$ cat src/rtl/troco_dispenser_pkg.sv
// Shared definitions for the change dispenser: state encoding, default
// coin-count width and the timer sizing helper.
package troco_dispenser_pkg;

  // Same width as the vending FSM troco[3:0] bus
  localparam int TROCO_W_DEFAULT = 4;

  typedef enum logic [2:0] {
    ST_IDLE     = 3'd0,
    ST_EJECT    = 3'd1,
    ST_WAIT_ACK = 3'd2,
    ST_DONE     = 3'd3,
    ST_JAM      = 3'd4
  } state_t;

  // The timer is loaded with (cycles - 1), so clog2 of the larger interval is enough
  function automatic int timer_width(input int pulse_cycles, input int timeout);
    int m;
    m = (pulse_cycles > timeout) ? pulse_cycles : timeout;
    return (m < 2) ? 1 : $clog2(m);
  endfunction

endpackage

$ cat src/rtl/troco_dispenser_timer.sv
// Loadable down-counter with a zero flag; shared between the solenoid pulse
// width and the drop-sensor timeout.
module troco_dispenser_timer #(
  parameter int W_T = 3
) (
  input  logic           clk,
  input  logic           rst,
  input  logic           load,
  input  logic [W_T-1:0] load_val,
  input  logic           dec,
  output logic           zero
);

  logic [W_T-1:0] cnt;

  // Load has priority; decrement saturates at zero
  always_ff @(posedge clk) begin
    if (rst) begin
      cnt <= '0;
    end else if (load) begin
      cnt <= load_val;
    end else if (dec && (cnt != '0)) begin
      cnt <= cnt - W_T'(1);
    end
  end

  assign zero = (cnt == '0);

endmodule

$ cat src/rtl/troco_dispenser.sv
// Change dispenser: latches the coin count on devolve, fires the ejector once
// per coin, waits for the drop sensor and flags a sticky jam on timeout.
module troco_dispenser
  import troco_dispenser_pkg::*;
#(
  parameter int W            = TROCO_W_DEFAULT,
  parameter int PULSE_CYCLES = 2,
  parameter int TIMEOUT      = 8
) (
  input  logic         clk,
  input  logic         rst,
  input  logic         devolve,
  input  logic [W-1:0] troco,
  input  logic         coin_ack,
  output logic         coin_out,
  output logic [W-1:0] pendente,
  output logic         busy,
  output logic         done,
  output logic         erro
);

  localparam int             W_T          = timer_width(PULSE_CYCLES, TIMEOUT);
  localparam logic [W_T-1:0] PULSE_LOAD   = W_T'(PULSE_CYCLES - 1);
  localparam logic [W_T-1:0] TIMEOUT_LOAD = W_T'(TIMEOUT - 1);
  localparam logic [W-1:0]   ONE          = W'(1);

  state_t         state;
  logic           tmr_load;
  logic [W_T-1:0] tmr_val;
  logic           tmr_dec;
  logic           tmr_zero;

  troco_dispenser_timer #(
    .W_T (W_T)
  ) u_timer (
    .clk      (clk),
    .rst      (rst),
    .load     (tmr_load),
    .load_val (tmr_val),
    .dec      (tmr_dec),
    .zero     (tmr_zero)
  );

  // Timer control: reload on every entry to EJECT or WAIT_ACK, otherwise count down
  always_comb begin
    tmr_load = 1'b0;
    tmr_val  = PULSE_LOAD;
    tmr_dec  = 1'b0;
    case (state)
      ST_IDLE: begin
        tmr_load = devolve && (troco != '0);
      end
      ST_EJECT: begin
        if (tmr_zero) begin
          tmr_load = 1'b1;
          tmr_val  = TIMEOUT_LOAD;
        end else begin
          tmr_dec = 1'b1;
        end
      end
      ST_WAIT_ACK: begin
        if (coin_ack) begin
          tmr_load = (pendente > ONE);
        end else begin
          tmr_dec = 1'b1;
        end
      end
      default: ;
    endcase
  end

  // Payout FSM with registered outputs and the pendente register
  always_ff @(posedge clk) begin
    if (rst) begin
      state    <= ST_IDLE;
      pendente <= '0;
      coin_out <= 1'b0;
      busy     <= 1'b0;
      done     <= 1'b0;
      erro     <= 1'b0;
    end else begin
      done <= 1'b0;
      case (state)
        ST_IDLE: begin
          if (devolve) begin
            pendente <= troco;
            busy     <= 1'b1;
            if (troco != '0) begin
              state    <= ST_EJECT;
              coin_out <= 1'b1;
            end else begin
              state <= ST_DONE;
              done  <= 1'b1;
            end
          end
        end
        ST_EJECT: begin
          if (tmr_zero) begin
            state    <= ST_WAIT_ACK;
            coin_out <= 1'b0;
          end
        end
        ST_WAIT_ACK: begin
          // An ack arriving on the last timeout cycle still counts
          if (coin_ack) begin
            if (pendente != '0) begin
              pendente <= pendente - ONE;
            end
            if (pendente <= ONE) begin
              state <= ST_DONE;
              done  <= 1'b1;
            end else begin
              state    <= ST_EJECT;
              coin_out <= 1'b1;
            end
          end else if (tmr_zero) begin
            state <= ST_JAM;
            busy  <= 1'b0;
            erro  <= 1'b1;
          end
        end
        ST_DONE: begin
          state    <= ST_IDLE;
          pendente <= '0;
          busy     <= 1'b0;
        end
        ST_JAM: begin
          // Unpaid count stays visible; only rst leaves this state
          state    <= ST_JAM;
          coin_out <= 1'b0;
          erro     <= 1'b1;
        end
        default: begin
          state    <= ST_IDLE;
          coin_out <= 1'b0;
          busy     <= 1'b0;
        end
      endcase
    end
  end

endmodule

$ cat config.mk
export PLATFORM = ihp-sg13g2
export DESIGN_NAME = troco_dispenser
export DESIGN_NICKNAME = d
export VERILOG_FILES = /design/src/rtl/troco_dispenser_pkg.sv /design/src/rtl/troco_dispenser_timer.sv /design/src/rtl/troco_dispenser.sv
export SDC_FILE = /design/constraint.sdc
export NUM_CORES = 1
export LEC_CHECK = 0
export CAP_MARGIN = 20
export CORE_AREA = 20 20 83 86
export CTS_BUF_LIST = sg13g2_buf_8
export DETAILED_ROUTE_END_ITERATION = 7
export DIE_AREA = 0 0 103 106
export DONT_BUFFER_PORTS = 1
export GPL_TIMING_DRIVEN = 1
export HOLD_SLACK_MARGIN = 0.05
export SYNTH_ARGS = -nofsm -noshare
export SYNTH_HDL_FRONTEND = slang
export SYNTH_SLANG_ARGS = --single-unit
$ cat constraint.sdc
create_clock -name clk -period 1.83 [get_ports clk]
set_input_delay 0.2745 -clock clk [delete_from_list [all_inputs] [get_ports clk]]
set_output_delay 0.2745 -clock clk [all_outputs]
set_load 0.01 [all_outputs]
==> impl_metrics.json <==
{
  "yosys_most_used_dff": "dfrbpq_1",
  "postSynthCellCount": 131,
  "grt_pass1_vias": 968,
  "drtAntennaViolNets": 0,
  "crit_fanout": 8,
  "cts_tree": "done",
  "h-tree-depth": 1,
  "synthMostInstantiatedCell": "dfrbpq_1",
  "power.static_leakage_nw": 116,
  "synth_top_area_frac": 0.365,
  "final_cell_area_sq_um": 1980,
  "coreArea_sq_um": 3770,
  "cts-root-buf": "buf_8",
  "numCtsBuffers": 3,
  "synth_top_area_cell": "dfrbpq_1",
  "final_nets": 156,
  "post-route-period-util": 0.654,
  "track_usage": 0.0481,
  "fin_util": 0.526,
  "gp_congestion": 0.524,
  "start_kind": "register",
  "vias": 937,
  "synth_area_leaders": "dfrbpq_1 (37%), nor3_1 (6.3%), o21ai_1 (4.8%)",
  "fmax_mhz": 836,
  "clk_pin_slew_ns": 0.03,
  "switchingPower_mw": 0.427,
  "tightestPinTransition_ns": 0.280,
  "endpoint_kind": "register",
  "place_area_sq_um": 1910,
  "ys.warnings.count": 1,
  "clockBufferDepth": 2,
  "grt_max_degree": 14,
  "crit_arrival_ns": 1.19,
  "hold_buffers": 0,
  "power_frac_comb": 0.379,
  "power_density_nw_per_um2": 657,
  "cp.required_ns": 1.82,
  "drt-wirelength-per-cell_microns": 23.7,
  "area_delta_synth_final_pct": 5.70,
  "ctsResizeCount": 0,
  "finClkSkew_ns": 0.00282,
  "drc": 0,
  "grt_overflow": 0,
  "syn_area_sq_um": 1880,
  "min_path_type": "in2reg",
  "grt_setup_unrepaired": "no",
  "io_buffers": 0,
  "fanout_violations": 0,
  "clock_power_share": 0.144,
  "pwr-share-seq": 0.477,
  "rows": 16,
  "drv_slew": 0,
  "ir_drop_uv": 2780,
  "whs_ns": 0.195,
  "ys_ff_latch": 14,
  "hpwl_microns": 2780,
  "die_area_sq_um": 10900,
  "syn_avg_cell_area_sq_um": 14.3,
  "drt_iter0_markers": 57,
  "cp_slowest_cell": "dfrbpq_1",
  "tns_ns": 0,
  "cp_cell_sequence": "buf_1, buf_1, nor2b_1, a22oi_1, or2_1, a221oi_1",
  "worstSetupPathType": "reg2reg",
  "start_util": 0.498,
  "cts_setup_buffers": 0,
  "fin_crit_ns": 1.20,
  "status": "completed",
  "tapcell.inserted": 0,
  "antenna_found_initial": 0,
  "clkLatencyLatePin_ns": 0.13,
  "critical-path-max-stage-delay_ns": 0.21,
  "switching_share": 0.328,
  "cts_sinks": 14,
  "antenna_cells": 0,
  "yosysUniqueCellTypes": 30,
  "internal-power_mw": 0.877,
  "layout-drive-gt1-share": 0.0685,
  "synth-seq-area-share": 0.365,
  "fp.dieH_microns": 106,
  "relSlewSlack": 0.889,
  "grt_pass1_wl_microns": 5850,
  "setup_viol": 0,
  "finalHoldViolations": 0,
  "avgViaCountPerCell": 6.42,
  "ff2ff_setup_slack_ns": 0.63,
  "drtPass1Iterations": 4,
  "drt_wl_total_microns": 3450,
  "cap_viol_max_count": 0,
  "critPathMostFrequentCell": "buf_1",
  "ios": 16,
  "ys_top_cells_by_count": "dfrbpq_1 (14), nor3_1 (13), inv_1 (11), nor2_1 (11), o21ai_1 (10)",
  "p_total_mw": 1.30,
  "die_x_microns": 103
}
routing by layer:
| layer | wire length (microns) | GRT usage | vias up | share of wire |
|---|---|---|---|---|
| Metal1 | - | - | 492 | - |
| Metal2 | 1840 | 0.127 | 426 | 0.53 |
| Metal3 | 1490 | 0.0714 | 19 | 0.43 |
| Metal4 | 123 | 0.00276 | 0 | 0.036 |
| Metal5 | 0 | 0 | - | 0 |
critical path: cells and delay by family (launching register included):
| kind | cells | cell delay [ns] |
|---|---|---|
| AO/OA/AOI/OAI | 2 | 0.25 |
| flip-flops | 1 | 0.21 |
| buffers and inverters | 2 | 0.32 |
| AND/OR/NAND/NOR | 2 | 0.28 |
cell type report:
type	count	area, sq um
flip-flops and latches	14	686
repair buffers	6	43.5
fillers	233	1790
multi-input cells	98	1020
inverters	11	59.9
tie cells	14	102
clock buffers	3	70.8
path summary, 6_finish.rpt:
| kind | start | depth (start not counted) | end |
|---|---|---|---|
| max | state[1] | 6 | state[0] |
| min | rst | 1 | pendente[0] |
| min reg2reg | erro | 2 | erro |
| max reg2reg | state[1] | 6 | state[0] |
stage by stage:
| stage | worst slack, ns | instances |
|---|---|---|
| floorplan | 0.914 | 144 |
| global placement | 0.671 | 143 |
| detailed placement | 0.660 | 143 |
| CTS | 0.649 | 146 |
| global route | 0.510 | 146 |
| finish | 0.634 | 146 |
registers in the layout (all words and copies together), names as in the netlist:
signal	flops
busy	1
erro	1
pendente	4
done	1
state	3
u_timer.cnt	3
coin_out	1
layout by cell type (no fill, tap or decap), types with 3 or more instances in the layout:
cell / Yosys / routed
a21oi_1: 9 / 9
a221oi_1: 3 / 3
a22oi_1: 3 / 3
buf_1: 1 / 6
buf_8: 2 / 3
dfrbpq_1: 14 / 14
inv_1: 11 / 11
mux2_1: 4 / 4
nand2_1: 5 / 5
nand2b_1: 5 / 5
nor2_1: 11 / 11
nor2b_1: 5 / 5
nor3_1: 13 / 13
nor3_2: 3 / 3
nor4_1: 4 / 4
o21ai_1: 10 / 10
or2_1: 6 / 6
or3_1: 4 / 4
or4_1: 4 / 4
tiehi: 1 / 14
power by group through the flow:
| stage | Combinational [mW] | Clock (mW) | Sequential [mW] |
|---|---|---|---|
| floorplan | 0.451 | 0 | 0.601 |
| finish | 0.494 | 0.188 | 0.622 |
| global route | 0.552 | 0.205 | 0.638 |
| detailed placement | 0.488 | 0 | 0.628 |
| CTS | 0.490 | 0.196 | 0.624 |
| global placement | 0.479 | 0 | 0.626 |
cell families (layout without fill, tap and decap cells):
kind of cell	after synthesis	count (layout)	share of synthesized area
simple gates	67	67	0.359
compound gates	27	27	0.147
buf+inv	18	20	0.0860
flops	14	14	0.365
mux	4	4	0.0386
other cells	1	14	0.00386
Note: power is estimated with default switching activity, not from simulation.
